File: config.mk
export PLATFORM = ihp-sg13g2
export DESIGN_NAME = pulse_request_queue
export DESIGN_NICKNAME = d
export VERILOG_FILES = /design/src/rtl/pulse_queue_pkg.sv /design/src/rtl/sat_updown_counter.sv /design/src/rtl/pulse_request_queue.sv
export SDC_FILE = /design/constraint.sdc
export NUM_CORES = 1
export LEC_CHECK = 0
export ABC_CLOCK_PERIOD_IN_PS = 3600
export BUFFER_PORTS_ARGS = -buffer_cell sg13g2_buf_2
export CAP_MARGIN = 20
export CORE_AREA = 25 25 88 91
export CTS_CLUSTER_SIZE = 4
export DETAILED_ROUTE_END_ITERATION = 16
export DIE_AREA = 0 0 113 116
export SLEW_MARGIN = 10
export SYNTH_ARGS = -nofsm -noshare
export SYNTH_HDL_FRONTEND = slang
export SYNTH_HIERARCHICAL = 1
export SYNTH_SLANG_ARGS = --single-unit
export TNS_END_PERCENT = 10
File: constraint.sdc
create_clock -name clk_fast -period 3.6 [get_ports clk_fast]
set_clock_uncertainty 0.1 [all_clocks]
set_input_delay 0.54 -clock clk_fast [delete_from_list [all_inputs] [get_ports clk_fast]]
set_output_delay 0.54 -clock clk_fast [all_outputs]
set_load 0.05 [all_outputs]
File: src/rtl/pulse_queue_pkg.sv
// pulse_queue_pkg: shared FSM encoding and timing defaults for the pulse request queue
package pulse_queue_pkg;
  typedef enum logic [1:0] {IDLE, ISSUE, WAIT_HI, WAIT_LO} pq_state_t;
  localparam int BUSY_TIMEOUT_DEF = 8;
endpackage

File: src/rtl/sat_updown_counter.sv
// sat_updown_counter: up/down counter that saturates at all-ones and strobes on a dropped increment
module sat_updown_counter #(
  parameter int W = 4
) (
  input  logic         clk,
  input  logic         rst,
  input  logic         inc,
  input  logic         dec,
  output logic [W-1:0] count,
  output logic         ovf
);
  assign ovf = inc && !dec && &count;
  // simultaneous inc and dec cancel; a saturated increment is dropped
  always_ff @(posedge clk)
    if (rst) count <= '0;
    else if (inc && !dec && !(&count)) count <= count + 1'b1;
    else if (dec && !inc && |count) count <= count - 1'b1;
endmodule

File: src/rtl/pulse_request_queue.sv
// pulse_request_queue: queues request events and issues them one at a time to a handshake synchronizer
module pulse_request_queue
  import pulse_queue_pkg::*;
#(
  parameter int CNT_W        = 4,
  parameter int BUSY_TIMEOUT = BUSY_TIMEOUT_DEF
) (
  input  logic             clk_fast,
  input  logic             reset,
  input  logic             event_in,
  input  logic             synchro_busy,
  input  logic             clear_flags,
  output logic             pulse_out,
  output logic [CNT_W-1:0] pending_count,
  output logic             queue_empty,
  output logic             overflow,
  output logic             handshake_err
);
  localparam int TW = $clog2(BUSY_TIMEOUT + 1);
  pq_state_t state, state_nx;
  logic [TW-1:0] tmo;
  logic issue, timeout, cnt_ovf;
  assign issue = state_nx == ISSUE;
  assign queue_empty = pending_count == '0;
  sat_updown_counter #(.W(CNT_W)) u_cnt (
    .clk  (clk_fast),
    .rst  (reset),
    .inc  (event_in),
    .dec  (issue),
    .count(pending_count),
    .ovf  (cnt_ovf)
  );
  // next state; tmo counts edges since the pulse was issued, so busy gets BUSY_TIMEOUT edges to appear
  always_comb begin
    state_nx = state;
    timeout = 1'b0;
    case (state)
      IDLE:    state_nx = (|pending_count && !synchro_busy) ? ISSUE : IDLE;
      ISSUE:   state_nx = WAIT_HI;
      WAIT_HI: begin
        timeout = !synchro_busy && tmo == TW'(BUSY_TIMEOUT - 1);
        state_nx = synchro_busy ? WAIT_LO : timeout ? IDLE : WAIT_HI;
      end
      WAIT_LO: state_nx = synchro_busy ? WAIT_LO : IDLE;
      default: state_nx = IDLE;
    endcase
  end
  // state, registered pulse, handshake timer and sticky flags (a set beats a clear)
  always_ff @(posedge clk_fast)
    if (reset) begin
      state <= IDLE;
      pulse_out <= 1'b0;
      tmo <= '0;
      overflow <= 1'b0;
      handshake_err <= 1'b0;
    end else begin
      state <= state_nx;
      pulse_out <= issue;
      tmo <= (state == IDLE) ? '0 : tmo + 1'b1;
      overflow <= cnt_ovf || (overflow && !clear_flags);
      handshake_err <= timeout || (handshake_err && !clear_flags);
    end
endmodule

==> out/qor.json, run 1 <==
{
  "cts": {
    "worst_skew_pair.late_latency_ns": 0.17,
    "tritoncts": "done",
    "cts_inserted_buffers": 3,
    "clock-sinks": 13,
    "clock_tree.root_cell": "sg13g2_buf_2",
    "htree_num_levels": 1,
    "max-clock-path-buffers": 2,
    "hold_buffer_count_at_cts": 0,
    "clk_pin_slew_ns": 0.08,
    "cts.repair_timing.setup_buffer_count": 0,
    "cts-resized-gates": 0
  },
  "placed_design": {
    "placed_cell_area_um2": 1420,
    "dpl_hpwl_um": 1750,
    "io_buffer_count": 12,
    "gp_congestion": 0.494
  },
  "timing": {
    "fmaxAchievable_mhz": 674,
    "timing.final.hold_violations": 0,
    "finalMaxSlewViolations": 0,
    "setup_total_negative_slack_ns": 0,
    "fin_crit_sh": 0.412,
    "slew_headroom": 0.907,
    "finalWorstPathRequiredPeriod_ns": 1.48,
    "unrepaired_setup_endpoints_after_global_routing": "false",
    "slew_of_the_pin_with_the_lowest_slew_margin_ns": 0.234,
    "setup_viol": 0,
    "pins_over_their_fanout_limit": 0
  },
  "route": {
    "totalWireLength_um": 2140,
    "dr.pass1.iters": 4,
    "routed_wire_length_per_instance_um": 20.7,
    "drt_iter0_markers": 78,
    "final_antenna_net_count": 0,
    "via_count": 563,
    "vias_per_cell": 5.47,
    "drc": 0
  },
  "die": {
    "chipHeight_um": 116,
    "floorplan.die_area_um2": 13100,
    "taps": 0,
    "row_count": 17,
    "io_pins": 13,
    "core_area_um2": 4010,
    "fp.dieW_um": 113,
    "initial_core_util": 0.299
  },
  "setup_path": {
    "ff2ff_setup_slack_ns": 2.18,
    "critical_path_capture_point_type": "output port",
    "critical_path_peak_fanout": 8,
    "timing.critical_path.max_delay_family": "flip-flops",
    "worst-endpoint-required_ns": 2.96,
    "worstSetupPathType": "reg2out",
    "timing.reg2reg.worst_path_depth": 8,
    "critical_path.cell_chain": "nor4_2 > buf_2",
    "r2r-start": "u_cnt/count[2]",
    "start_kind": "flop",
    "worst-path-buf-inv": 1,
    "cpMaxStageDelayCell": "sg13g2_dfrbpq_1",
    "crit_arrival_ns": 0.84,
    "critical_path.reg2reg.endpoint": "overflow",
    "slowest_delay_ns": 0.27
  },
  "power": {
    "seq_power_share": 0.703,
    "portion_of_total_power_attributed_to_the_clock_network": 0.160,
    "p_total_uw": 291,
    "internal-power_uw": 233,
    "power_per_cell_area_nw_per_um2": 201,
    "netSwitchingPower_uw": 57.6,
    "combinationalPowerShare": 0.138,
    "power.leakage_uw": 0.164,
    "max-vdd-ir-drop_v": 0.000978,
    "p_sw_frac": 0.198
  },
  "global_route": {
    "grt_pass1_vias": 527,
    "antenna_found_initial": 0,
    "grt-ovfl-total": 0,
    "grt_max_degree": 9,
    "grt_pass1_wl_um": 3320,
    "grt_usage": 0.0236
  },
  "worst_hold_path": {
    "hold-path-endpoint": "tmo[0]",
    "holdCritStartpoint": "tmo[0]",
    "timing.hold.worst.class": "reg2reg",
    "min_path_cells": 1
  },
  "logic_synthesis": {
    "synth_instances": 72,
    "synth.distinct_cells": 21,
    "synth.avg_cell_area_um2": 16.6,
    "ys_warn_count": 4,
    "ys_ff_latch": 13,
    "synth.cells.most_frequent": "sg13g2_dfrbpq_1 (13), sg13g2_nor2_1 (11), sg13g2_nand2_1 (6)",
    "ys.flop_type": "sg13g2_dfrbpq_1",
    "synth_most_common_cell": "sg13g2_dfrbpq_1",
    "synth_top_area_frac": 0.532,
    "synth_area_um2": 1200,
    "yosysTopAreaCell": "sg13g2_dfrbpq_1",
    "seq_area_frac_synth": 0.532,
    "post_synth_main_area_contributors": "sg13g2_dfrbpq_1 (53%), sg13g2_nor2_1 (6.7%), sg13g2_a21oi_1 (3.8%), sg13g2_nand2_1 (3.6%), sg13g2_and3_1 (3.2%)"
  },
  "finish": {
    "drive_above_1_share": 0.184,
    "post-route-cell-area_um2": 1450,
    "sequential_cell_area_um2": 637,
    "num-nets-final": 109,
    "fillers": 269,
    "layout-area-overhead-vs-synth_pct": 20.9,
    "antennaDiodeCount": 0,
    "multi_input_comb_area_um2": 524
  },
  "run_status": {
    "outcome": "complete, no violations"
  },
  "flow_run": {
    "max_cap_violations": 0
  }
}
==> power by group through the flow <==
stage | Combinational, uW | Clock (uW) | Sequential, uW
finish | 40.0 | 46.4 | 204
global route | 44.1 | 55.1 | 204
CTS | 40.0 | 49.5 | 204
detailed placement | 40.0 | 0 | 209
global placement | 39.4 | 0 | 208
floorplan | 21.7 | 0 | 214
==> routing by layer <==
metal / track usage / wire length, um
Metal2: 0.0580 / 1120
Metal3: 0.0381 / 966
Metal4: 0 / 54
Metal5: 0 / 0
==> kinds of logic (layout without fill, tap and decap cells) <==
group,count (synthesis),after routing,synth area share
compound gates,12,12,0.101
xor+xnor,3,3,0.0364
buf+inv,4,24,0.0182
flops,13,13,0.532
other cells,2,13,0.0121
simple gates,38,38,0.300
==> worst reg2reg max path: stages, from the launching register on <==
cell	delay (ns)
sg13g2_dfrbpq_1	0.27
sg13g2_nor4_2	0.21
sg13g2_or4_1	0.15
sg13g2_inv_1	0.07
sg13g2_nor2b_2	0.12
sg13g2_and3_1	0.18
sg13g2_and3_1	0.13
sg13g2_a21oi_1	0.04
sg13g2_nor2_1	0.05
==> final cells by class <==
type,count,area share
Clock buffer,3,0.0188
Clock inverter,1,0.00376
Inverter,4,0.0150
Multi-Input combinational cell,53,0.362
Sequential cell,13,0.440
Timing Repair Buffer,16,0.0952
Tie cell,13,0.0652
==> state kept, by name, summed over array words and instances, names as in the netlist <==
signal         count
tmo                4
u_cnt/count        4
pulse_out          1
state              2
handshake_err      1
overflow           1
==> how the worst max path moves through the flow <==
stage | startpoint | slack [ns] | cells after the start | end
finish | u_cnt/count[2] | 2.12 | 2 | queue_empty
global route | u_cnt/count[2] | 2.04 | 2 | queue_empty
CTS | u_cnt/count[2] | 2.10 | 2 | queue_empty
detailed placement | synchro_busy | 2.00 | 7 | u_cnt/count[1]
global placement | synchro_busy | 2.04 | 7 | u_cnt/count[1]
floorplan | u_cnt/count[3] | 1.84 | 8 | overflow
==> metrics by stage <==
step	hold WS [ns]	instances	setup WS [ns]	util
after floorplan	0.170	83	1.84	-
after global placement	0.183	99	2.04	0.353
after detailed placement	0.196	99	2.00	0.353
after CTS	0.216	103	2.10	0.361
after global routing	0.244	103	2.04	0.361
final	0.207	103	2.12	0.361
==> layout by cell type (no fill, tap or decap) <==
cell type,n
sg13g2_o21ai_1,4
sg13g2_nor2b_2,2
sg13g2_a21oi_1,5
sg13g2_nand3_1,3
sg13g2_buf_1,4
sg13g2_xor2_1,2
sg13g2_buf_2,15
sg13g2_dfrbpq_1,13
sg13g2_or4_1,2
sg13g2_a221oi_1,1
sg13g2_xnor2_1,1
sg13g2_nor2_1,11
sg13g2_nand2b_1,3
sg13g2_a22oi_1,1
sg13g2_nor4_1,2
sg13g2_nor2b_1,1
sg13g2_tiehi,13
sg13g2_nand2_1,6
sg13g2_inv_1,5
sg13g2_and3_1,3
sg13g2_nor3_1,4
sg13g2_nor4_2,1
sg13g2_a21oi_2,1
No activity file was read; power rests on OpenSTA's default activity.
==> inputs of run 2 (changes only) <==
--- a/config.mk
+++ b/config.mk
@@ -5,7 +5,8 @@
 export SDC_FILE = /design/constraint.sdc
 export NUM_CORES = 1
 export LEC_CHECK = 0
-export ABC_CLOCK_PERIOD_IN_PS = 3600
+export ABC_AREA = 1
+export ABC_CLOCK_PERIOD_IN_PS = 1500
 export BUFFER_PORTS_ARGS = -buffer_cell sg13g2_buf_2
 export CAP_MARGIN = 20
 export CORE_AREA = 25 25 88 91
==> constraint.sdc (replaced) <==
create_clock -name clk_fast -period 1.5 [get_ports clk_fast]
set_clock_uncertainty 0.1 [all_clocks]
set_input_delay 0.225 -clock clk_fast [delete_from_list [all_inputs] [get_ports clk_fast]]
set_output_delay 0.225 -clock clk_fast [all_outputs]
set_load 0.05 [all_outputs]
==> run 2 against run 1 <==
Non-clock buffer count up 2. Worst hold slack got worse by 0.097 ns. Combinational power rose to 12 times the previous value.
==> out/qor.json, run 2 <==
{
  "die": {
    "fp.dieW": {"value": 113, "unit": "um", "change": "unchanged"},
    "io_pins": {"value": 13, "change": "unchanged"},
    "initial_core_util": {"value": 0.346, "change": "was 0.299"},
    "row_count": {"value": 17, "change": "unchanged"},
    "taps": {"value": 0, "change": "unchanged"},
    "floorplan.die_area": {"value": 13100, "unit": "um^2", "change": "unchanged"},
    "chipHeight": {"value": 116, "unit": "um", "change": "unchanged"},
    "core_area": {"value": 4010, "unit": "um^2", "change": "unchanged"}
  },
  "setup_path": {
    "critical_path_capture_point_type": {"value": "flop", "change": "was output port"},
    "slowest_delay": {"value": 0.21, "unit": "ns", "change": "was 0.27 ns"},
    "critical_path.reg2reg.endpoint": {"value": "u_cnt/count[3]", "change": "was overflow"},
    "start_kind": {"value": "flop", "change": "unchanged"},
    "critical_path.cell_chain": {"value": "nor2_2 > inv_1 > nor2_2 > nand2_2 > inv_1 > nor2_2 > inv_2 > nor2_2 > o21ai_1 > nand2_2 > nand2_1 > nand2b_2 > nor2b_1 > nor2b_1", "change": "was nor4_2 > buf_2"},
    "worst-endpoint-required": {"value": 1.46, "unit": "ns", "change": "was 2.96 ns"},
    "worst-path-buf-inv": {"value": 3, "change": "was 1"},
    "crit_arrival": {"value": 1.32, "unit": "ns", "change": "was 0.84 ns"},
    "timing.critical_path.max_delay_family": {"value": "simple AND/OR/NAND/NOR gates", "change": "was flip-flops"},
    "critical_path.most_common_cell": "sg13g2_nor2_2",
    "r2r-start": {"value": "state[1]", "change": "was u_cnt/count[2]"},
    "ff2ff_setup_slack": {"value": 0.14, "unit": "ns", "change": "was 2.18 ns"},
    "timing.reg2reg.worst_path_depth": {"value": 14, "change": "was 8"},
    "critical_path_peak_fanout": {"value": 4, "change": "was 8"},
    "cpMaxStageDelayCell": {"value": "sg13g2_dfrbpq_2", "change": "was sg13g2_dfrbpq_1"},
    "worstSetupPathType": {"value": "reg2reg", "change": "was reg2out"}
  },
  "logic_synthesis": {
    "yosysTopAreaCell": {"value": "sg13g2_dfrbpq_1", "change": "unchanged"},
    "synth.cells.most_frequent": {"value": "sg13g2_dfrbpq_1 (13), sg13g2_inv_1 (13), sg13g2_nor2_1 (12)", "change": "was sg13g2_dfrbpq_1 (13), sg13g2_nor2_1 (11), sg13g2_nand2_1 (6)"},
    "ys_ff_latch": {"value": 13, "change": "unchanged"},
    "ys.flop_type": {"value": "sg13g2_dfrbpq_1", "change": "unchanged"},
    "synth.distinct_cells": {"value": 22, "change": "was 21"},
    "synth_instances": {"value": 98, "change": "was 72"},
    "seq_area_frac_synth": {"value": 0.459, "change": "was 0.532"},
    "synth_top_area_frac": {"value": 0.459, "change": "was 0.532"},
    "synth_area": {"value": 1390, "unit": "um^2", "change": "was 1200 um^2"},
    "synth.avg_cell_area": {"value": 14.1, "unit": "um^2", "change": "was 16.6 um^2"},
    "ys_warn_count": {"value": 4, "change": "unchanged"},
    "post_synth_main_area_contributors": {"value": "sg13g2_dfrbpq_1 (46%), sg13g2_nand2_2 (7.9%), sg13g2_a21oi_1 (6.5%), sg13g2_nor2_1 (6.3%), sg13g2_nand2_1 (5.8%)", "change": "was sg13g2_dfrbpq_1 (53%), sg13g2_nor2_1 (6.7%), sg13g2_a21oi_1 (3.8%), sg13g2_nand2_1 (3.6%), sg13g2_and3_1 (3.2%)"}
  },
  "timing": {
    "setup_viol": {"value": 0, "change": "unchanged"},
    "unrepaired_setup_endpoints_after_global_routing": {"value": "false", "change": "unchanged"},
    "slew_of_the_pin_with_the_lowest_slew_margin": {"value": 0.153, "unit": "ns", "change": "was 0.234 ns"},
    "pins_over_their_fanout_limit": {"value": 0, "change": "unchanged"},
    "slew_headroom": {"value": 0.939, "change": "was 0.907"},
    "timing.final.hold_violations": {"value": 0, "change": "unchanged"},
    "fin_crit_sh": 0.907,
    "setup_total_negative_slack": {"value": 0, "unit": "ns", "change": "unchanged"},
    "finalWorstPathRequiredPeriod_ns": 1.36,
    "finalMaxSlewViolations": {"value": 0, "change": "unchanged"},
    "fmaxAchievable_mhz": 735
  },
  "finish": {
    "fillers": {"value": 269, "change": "unchanged"},
    "layout-area-overhead-vs-synth": {"value": 20.2, "unit": "%", "change": "was 20.9%"},
    "finalNonFillerCells": {"value": 131, "change": "was 103"},
    "multi_input_comb_area": {"value": 648, "unit": "um^2", "change": "was 524 um^2"},
    "largest_registers": {"value": "tmo x4, u_cnt/count x4, state x2", "change": "unchanged"},
    "mostFrequentLayoutCells": {"value": "sg13g2_buf_2 (15), sg13g2_inv_1 (13), sg13g2_tiehi (13)", "change": "was sg13g2_buf_2 (15), sg13g2_dfrbpq_1 (13), sg13g2_tiehi (13)"},
    "antennaDiodeCount": {"value": 0, "change": "unchanged"},
    "drive_above_1_share": {"value": 0.336, "change": "was 0.184"},
    "sequential_cell_area": {"value": 644, "unit": "um^2", "change": "was 637 um^2"},
    "num-nets-final": {"value": 137, "change": "was 109"},
    "most_common_library_cell_in_the_layout_ignoring_fill_and_taps": {"value": "sg13g2_buf_2", "change": "unchanged"}
  },
  "cts": {
    "worst_skew_pair.late_latency": {"value": 0.18, "unit": "ns", "change": "was 0.17 ns"},
    "htree_num_levels": {"value": 1, "change": "unchanged"},
    "hold_buffer_count_at_cts": {"value": 0, "change": "unchanged"},
    "clock_tree.root_cell": {"value": "sg13g2_buf_2", "change": "unchanged"},
    "cts_inserted_buffers": {"value": 3, "change": "unchanged"},
    "clock-sinks": {"value": 13, "change": "unchanged"},
    "tritoncts": {"value": "done", "change": "unchanged"},
    "max-clock-path-buffers": {"value": 2, "change": "unchanged"},
    "clk_pin_slew": {"value": 0.07, "unit": "ns", "change": "was 0.08 ns"}
  },
  "worst_hold_path": {
    "holdCritStartpoint": {"value": "reset", "change": "was tmo[0]"},
    "hold-path-endpoint": {"value": "u_cnt/count[1]", "change": "was tmo[0]"},
    "min_path_cells": {"value": 2, "change": "was 1"},
    "timing.hold.worst.class": {"value": "in2reg", "change": "was reg2reg"}
  },
  "route": {
    "drc": {"value": 0, "change": "unchanged"},
    "drt_iter0_markers": {"value": 41, "change": "was 78"},
    "routed_wire_length_per_instance": {"value": 18.2, "unit": "um", "change": "was 20.7 um"},
    "vias_per_cell": {"value": 4.93, "change": "was 5.47"},
    "via_count": {"value": 646, "change": "was 563"},
    "final_antenna_net_count": {"value": 0, "change": "unchanged"},
    "wl_metal2": {"value": 1420, "unit": "um", "change": "was 1120 um"},
    "totalWireLength": {"value": 2380, "unit": "um", "change": "was 2140 um"},
    "detailroute.wirelength.metal4": {"value": 21, "unit": "um", "change": "was 54 um"},
    "top_layer": {"value": "Metal4", "change": "unchanged"},
    "dr.pass1.iters": {"value": 3, "change": "was 4"},
    "metal3RoutedLength": {"value": 938, "unit": "um", "change": "was 966 um"}
  },
  "global_route": {
    "grt_usage": {"value": 0.0271, "change": "was 0.0236"},
    "grt_pass1_vias": {"value": 658, "change": "was 527"},
    "grt_pass1_wl": {"value": 3900, "unit": "um", "change": "was 3320 um"},
    "antenna_found_initial": {"value": 0, "change": "unchanged"},
    "grt_max_degree": {"value": 8, "change": "was 9"},
    "grt-ovfl-total": {"value": 0, "change": "unchanged"}
  },
  "placed_design": {
    "placed_cells": {"value": 124, "change": "was 99"},
    "dpl_hpwl": {"value": 1910, "unit": "um", "change": "was 1750 um"},
    "io_buffer_count": {"value": 12, "change": "unchanged"},
    "gp_congestion": {"value": 0.478, "change": "was 0.494"}
  },
  "run_status": {
    "outcome": {"value": "complete, no violations", "change": "unchanged"}
  },
  "flow_run": {
    "max_cap_violations": {"value": 0, "change": "unchanged"}
  },
  "power": {
    "power.leakage": {"value": 0.150, "unit": "uW", "change": "was 0.164 uW"},
    "max-vdd-ir-drop": {"value": 0.00452, "unit": "V", "change": "was 0.000978 V"},
    "power_per_cell_area": {"value": 719, "unit": "nW/um^2", "change": "was 201 nW/um^2"}
  }
}
[run 2: cell count changes after synthesis, sizes merged, moves of 2 or more]
cell    change
nand2      +15
inv        +12
a21oi       +6
nor2        +5
and3        -3
nand3       -2
nand3b      +2
nor4        -2
o21ai       -2
or4         -2
xor2        -2
[run 2: metal layers]
| layer | track usage | vias to the layer above |
|---|---|---|
| Metal1 | - | 366 |
| Metal2 | 0.0731 | 274 |
| Metal3 | 0.0386 | 6 |
| Metal4 | 0 | 0 |
| Metal5 | 0 | - |
[run 2: kinds of logic after synthesis]
group           count (synthesis)  share of synthesized area
compound gates                 15                      0.109
xor+xnor                        1                     0.0105
buf+inv                        16                     0.0668
flops                          13                      0.459
other cells                     2                     0.0105
simple gates                   51                      0.344
[run 2: timing repair]
item | CTS | global route
endpoints found under the setup margin | 0 | 2
gates resized for setup | 0 | 6
setup buffers | 0 | 3
[run 2: area by class of cell]
class / count / area share
inverters: 16 / 0.0566
repair buffers: 18 / 0.0915
tie cells: 13 / 0.0566
multi-input cells: 67 / 0.389
clock buffers: 3 / 0.0163
flip-flops and latches: 13 / 0.387
clock inverters: 1 / 0.00327
[run 2: stage by stage]
step	area, um^2	total power (uW)	hold slack (ns)	setup slack [ns]	util
finish	1670	1200	0.110	0.139	0.415
global route	1670	1270	0.0970	0.00894	0.415
CTS	1630	1180	0.106	0.0791	0.406
detailed placement	1600	1070	0.174	0.115	0.398
global placement	1600	1060	0.171	0.183	0.398
floorplan	1470	954	0.156	0.0949	-
[run 2: where the power goes]
part	switching (uW)	total [uW]	internal, uW
clock network	70.7	113	42.2
logic	326	497	171
registers	24.2	587	563
[run 2: worst max path at each step]
| stage | from | end | slack [ns] | cells after the start |
|---|---|---|---|---|
| floorplan | u_cnt/count[0] | u_cnt/count[3] | 0.09 | 13 |
| global placement | u_cnt/count[0] | u_cnt/count[3] | 0.18 | 12 |
| detailed placement | u_cnt/count[0] | u_cnt/count[3] | 0.11 | 12 |
| CTS | u_cnt/count[0] | u_cnt/count[3] | 0.08 | 12 |
| global route | u_cnt/count[2] | u_cnt/count[3] | 0.009 | 13 |
| finish | state[1] | u_cnt/count[3] | 0.14 | 14 |
==> inputs of run 3 (changes only) <==
--- a/config.mk
+++ b/config.mk
@@ -10,12 +10,13 @@
 export BUFFER_PORTS_ARGS = -buffer_cell sg13g2_buf_2
 export CAP_MARGIN = 20
 export CORE_AREA = 25 25 88 91
+export CTS_CLUSTER_DIAMETER = 60
 export CTS_CLUSTER_SIZE = 4
 export DETAILED_ROUTE_END_ITERATION = 16
 export DIE_AREA = 0 0 113 116
+export SETUP_SLACK_MARGIN = 0.05
 export SLEW_MARGIN = 10
 export SYNTH_ARGS = -nofsm -noshare
 export SYNTH_HDL_FRONTEND = slang
-export SYNTH_HIERARCHICAL = 1
 export SYNTH_SLANG_ARGS = --single-unit
 export TNS_END_PERCENT = 10
==> run 3 against run 2 <==
Utilization down 3.4 points. Final cell count is 9.9% lower. Sequential power increased by 2%. Setup slack better by 0.074 ns. Die area unchanged.
==> out/qor.json, run 3 <==
{
  "die": {
    "core_area": {"value": 4010, "unit": "um^2", "change": "unchanged"},
    "floorplan.die_area": {"value": 13100, "unit": "um^2", "change": "unchanged"},
    "fp.dieW": {"value": 113, "unit": "um", "change": "unchanged"},
    "chipHeight": {"value": 116, "unit": "um", "change": "unchanged"},
    "row_count": {"value": 17, "change": "unchanged"},
    "taps": {"value": 0, "change": "unchanged"},
    "io_pins": {"value": 13, "change": "unchanged"},
    "initial_core_util": {"value": 0.319, "change": "was 0.346"}
  },
  "global_route": {
    "grt_usage": {"value": 0.0229, "change": "was 0.0271"},
    "antenna_found_initial": {"value": 0, "change": "unchanged"},
    "grt_max_degree": {"value": 8, "change": "unchanged"},
    "grt_pass1_vias": {"value": 582, "change": "was 658"},
    "grt_pass1_wl": {"value": 3270, "unit": "um", "change": "was 3900 um"},
    "grt-ovfl-total": {"value": 0, "change": "unchanged"}
  },
  "cts": {
    "max-clock-path-buffers": {"value": 2, "change": "unchanged"},
    "cts_inserted_buffers": {"value": 3, "change": "unchanged"},
    "cts.repair_timing.setup_buffer_count": {"value": 0, "change": "unchanged"},
    "clk_pin_slew": {"value": 0.07, "unit": "ns", "change": "about the same"},
    "htree_num_levels": {"value": 1, "change": "unchanged"},
    "hold_buffer_count_at_cts": {"value": 0, "change": "unchanged"},
    "cts-resized-gates": {"value": 0, "change": "unchanged"},
    "clock_tree.root_cell": {"value": "sg13g2_buf_2", "change": "unchanged"},
    "tritoncts": {"value": "done", "change": "unchanged"},
    "worst_skew_pair.late_latency": {"value": 0.17, "unit": "ns", "change": "was 0.18 ns"},
    "clock-sinks": {"value": 13, "change": "unchanged"}
  },
  "logic_synthesis": {
    "synth.cells.most_frequent": {"value": "sg13g2_dfrbpq_1 (13), sg13g2_inv_1 (13), sg13g2_a21oi_1 (12), sg13g2_nand2_1 (12), sg13g2_nor2_1 (8)", "change": "was sg13g2_dfrbpq_1 (13), sg13g2_inv_1 (13), sg13g2_nor2_1 (12)"},
    "ys_ff_latch": {"value": 13, "change": "unchanged"},
    "ys.flop_type": {"value": "sg13g2_dfrbpq_1", "change": "unchanged"},
    "post_synth_and_or_nand_nor_area_fraction": {"value": 0.286, "change": "was 0.344"},
    "synth_instances": {"value": 88, "change": "was 98"},
    "seq_area_frac_synth": {"value": 0.499, "change": "was 0.459"},
    "compound_cell_area_share_of_the_yosys_netlist": {"value": 0.132, "change": "was 0.109"},
    "yosysTopAreaCell": {"value": "sg13g2_dfrbpq_1", "change": "unchanged"},
    "ys_warn_count": {"value": 1, "change": "was 4"},
    "synth.distinct_cells": {"value": 19, "change": "was 22"},
    "post_synth_main_area_contributors": {"value": "sg13g2_dfrbpq_1 (50%), sg13g2_a21oi_1 (8.5%), sg13g2_nand2_1 (6.8%), sg13g2_inv_1 (5.5%), sg13g2_nor2_1 (4.5%)", "change": "was sg13g2_dfrbpq_1 (46%), sg13g2_nand2_2 (7.9%), sg13g2_a21oi_1 (6.5%), sg13g2_nor2_1 (6.3%), sg13g2_nand2_1 (5.8%)"},
    "synth_area": {"value": 1280, "unit": "um^2", "change": "was 1390 um^2"},
    "synth_comb_area_leader": {"value": "simple AND/OR/NAND/NOR gates", "change": "unchanged"},
    "yosys-mux-area-fraction": {"value": 0, "change": "unchanged"},
    "post_synth_xor_area_fraction": {"value": 0.0227, "change": "was 0.0105"},
    "synth_top_area_frac": {"value": 0.499, "change": "was 0.459"},
    "synth.avg_cell_area": {"value": 14.5, "unit": "um^2", "change": "was 14.1 um^2"}
  },
  "power": {
    "max-vdd-ir-drop": {"value": 0.0104, "unit": "V", "change": "was 0.00452 V"},
    "power.leakage": {"value": 0.157, "unit": "uW", "change": "was 0.150 uW"},
    "power_per_cell_area": {"value": 710, "unit": "nW/um^2", "change": "was 719 nW/um^2"}
  },
  "timing": {
    "timing.final.hold_violations": {"value": 0, "change": "unchanged"},
    "setup_total_negative_slack": {"value": 0, "unit": "ns", "change": "unchanged"},
    "fin_crit_sh": {"value": 0.858, "change": "was 0.907"},
    "unrepaired_setup_endpoints_after_global_routing": {"value": "false", "change": "unchanged"},
    "slew_headroom": {"value": 0.925, "change": "was 0.939"},
    "slew_of_the_pin_with_the_lowest_slew_margin": {"value": 0.189, "unit": "ns", "change": "was 0.153 ns"},
    "setup_viol": {"value": 0, "change": "unchanged"},
    "pins_over_their_fanout_limit": {"value": 0, "change": "unchanged"},
    "finalWorstPathRequiredPeriod": {"value": 1.29, "unit": "ns", "change": "was 1.36 ns"},
    "finalMaxSlewViolations": {"value": 0, "change": "unchanged"},
    "fmaxAchievable": {"value": 777, "unit": "MHz", "change": "was 735 MHz"},
    "holdWs": {"value": 0.124, "unit": "ns", "change": "was 0.110 ns"}
  },
  "setup_path": {
    "worst-endpoint-required": {"value": 1.45, "unit": "ns", "change": "was 1.46 ns"},
    "critical_path_capture_point_type": {"value": "flop", "change": "unchanged"},
    "critical_path.cell_chain": {"value": "nand2_1 > or2_1 > nand3_1 > buf_4 > nand2_2 > o21ai_1 > nand2_2 > nand2_2 > nand2b_2 > nor2b_1 > nor2b_1", "change": "was nor2_2 > inv_1 > nor2_2 > nand2_2 > inv_1 > nor2_2 > inv_2 > nor2_2 > o21ai_1 > nand2_2 > nand2_1 > nand2b_2 > nor2b_1 > nor2b_1"},
    "worstSetupPathType": {"value": "reg2reg", "change": "unchanged"},
    "crit_arrival": {"value": 1.24, "unit": "ns", "change": "was 1.32 ns"},
    "critical_path_peak_fanout": {"value": 7, "change": "was 4"},
    "start_kind": {"value": "flop", "change": "unchanged"},
    "timing.critical_path.max_delay_family": {"value": "simple AND/OR/NAND/NOR gates", "change": "unchanged"},
    "slowest_delay": {"value": 0.29, "unit": "ns", "change": "was 0.21 ns"},
    "worst-path-buf-inv": {"value": 1, "change": "was 3"},
    "critical_path.most_common_cell": {"value": "sg13g2_nand2_2", "change": "was sg13g2_nor2_2"},
    "cpMaxStageDelayCell": {"value": "sg13g2_dfrbpq_1", "change": "was sg13g2_dfrbpq_2"}
  },
  "route": {
    "wl_metal2": {"value": 1040, "unit": "um", "change": "was 1420 um"},
    "dr.pass1.iters": {"value": 4, "change": "was 3"},
    "drc": {"value": 0, "change": "unchanged"},
    "metal3RoutedLength": {"value": 996, "unit": "um", "change": "was 938 um"},
    "via_count": {"value": 592, "change": "was 646"},
    "vias_per_cell": {"value": 5.02, "change": "was 4.93"},
    "totalWireLength": {"value": 2080, "unit": "um", "change": "was 2380 um"},
    "drt_iter0_markers": {"value": 35, "change": "was 41"},
    "final_antenna_net_count": {"value": 0, "change": "unchanged"},
    "routed_wire_length_per_instance": {"value": 17.6, "unit": "um", "change": "was 18.2 um"},
    "detailroute.wirelength.metal4": {"value": 36, "unit": "um", "change": "was 21 um"}
  },
  "finish": {
    "largest_registers": {"value": "tmo x4, u_cnt.count x4, state x2", "change": "was tmo x4, u_cnt/count x4, state x2"},
    "fillers": {"value": 273, "change": "was 269"},
    "sequential_cell_area": {"value": 637, "unit": "um^2", "change": "was 644 um^2"},
    "finalNonFillerCells": {"value": 118, "change": "was 131"},
    "mostFrequentLayoutCells": {"value": "sg13g2_buf_2 (15), sg13g2_inv_1 (14), sg13g2_dfrbpq_1 (13), sg13g2_tiehi (13)", "change": "was sg13g2_buf_2 (15), sg13g2_inv_1 (13), sg13g2_tiehi (13)"},
    "layout-area-overhead-vs-synth": {"value": 19.6, "unit": "%", "change": "was 20.2%"},
    "num-nets-final": {"value": 124, "change": "was 137"},
    "multi_input_comb_area": {"value": 562, "unit": "um^2", "change": "was 648 um^2"},
    "post-route-cell-area": {"value": 1530, "unit": "um^2", "change": "was 1670 um^2"},
    "most_common_library_cell_in_the_layout_ignoring_fill_and_taps": {"value": "sg13g2_buf_2", "change": "unchanged"},
    "drive_above_1_share": {"value": 0.220, "change": "was 0.336"},
    "antennaDiodeCount": {"value": 0, "change": "unchanged"}
  },
  "placed_design": {
    "io_buffer_count": {"value": 12, "change": "unchanged"},
    "gp_congestion": {"value": 0.479, "change": "was 0.478"},
    "placed_cell_area": {"value": 1470, "unit": "um^2", "change": "was 1600 um^2"},
    "dpl_hpwl": {"value": 1720, "unit": "um", "change": "was 1910 um"},
    "placed_cells": {"value": 112, "change": "was 124"}
  },
  "worst_hold_path": {
    "timing.hold.worst.class": {"value": "in2reg", "change": "unchanged"}
  },
  "flow_run": {
    "max_cap_violations": {"value": 0, "change": "unchanged"}
  },
  "run_status": {
    "outcome": {"value": "complete, no violations", "change": "unchanged"}
  }
}
[run 3: cell types whose count changed after synthesis, moves of 2 or more]
| cell | before | now |
|---|---|---|
| sg13g2_nor2_1 | 12 | 8 |
| sg13g2_o21ai_1 | 2 | 5 |
| sg13g2_nand2_2 | 10 | 5 |
| sg13g2_inv_2 | 3 | 0 |
| sg13g2_nor2_2 | 4 | 2 |
| sg13g2_a21oi_1 | 10 | 12 |
[run 3: worst paths after layout]
path	endpoint	cells after the start	start	slack, ns
max	u_cnt.count[3]	11	u_cnt.count[2]	0.21
min reg2reg	tmo[0]	1	tmo[0]	0.18
min	state[1]	2	reset	0.12
max reg2reg	u_cnt.count[3]	11	u_cnt.count[2]	0.21
[run 3: routing by layer]
layer / GRT usage / share of wire / up-vias
Metal4: 0 / 0.017 / 0
Metal3: 0.0414 / 0.48 / 10
Metal2: 0.0506 / 0.50 / 248
Metal1: - / - / 334
Metal5: 0 / 0 / -
[run 3: cell families (layout without fill, tap and decap cells)]
logic type,after synthesis,in the layout
simple gates,41,41
compound gates,18,18
flops,13,13
buf+inv,13,31
xor+xnor,2,2
other cells,1,13
[run 3: final cells by class]
class                      instances  share of cell area
sequential                        13               0.417
multi-input combinational         61               0.368
timing repair buffer              14              0.0855
tie                               13              0.0618
inverter                          13              0.0463
clock buffer                       3              0.0178
clock inverter                     1             0.00356
[run 3: stage by stage]
stage	util	setup WS (ns)	power, uW
3_3_place_gp	0.367	0.205	974
6_report	0.381	0.213	1090
3_5_place_dp	0.367	0.217	978
5_1_grt	0.381	0.0621	1150
2_1_floorplan	-	0.213	885
4_1_cts	0.376	0.179	1090
[run 3: where the power goes]
part / switching [uW] / internal, uW
combinational: 240 / 137
sequential: 52.1 / 549
clock: 65.2 / 42.1
total: 357 / 728
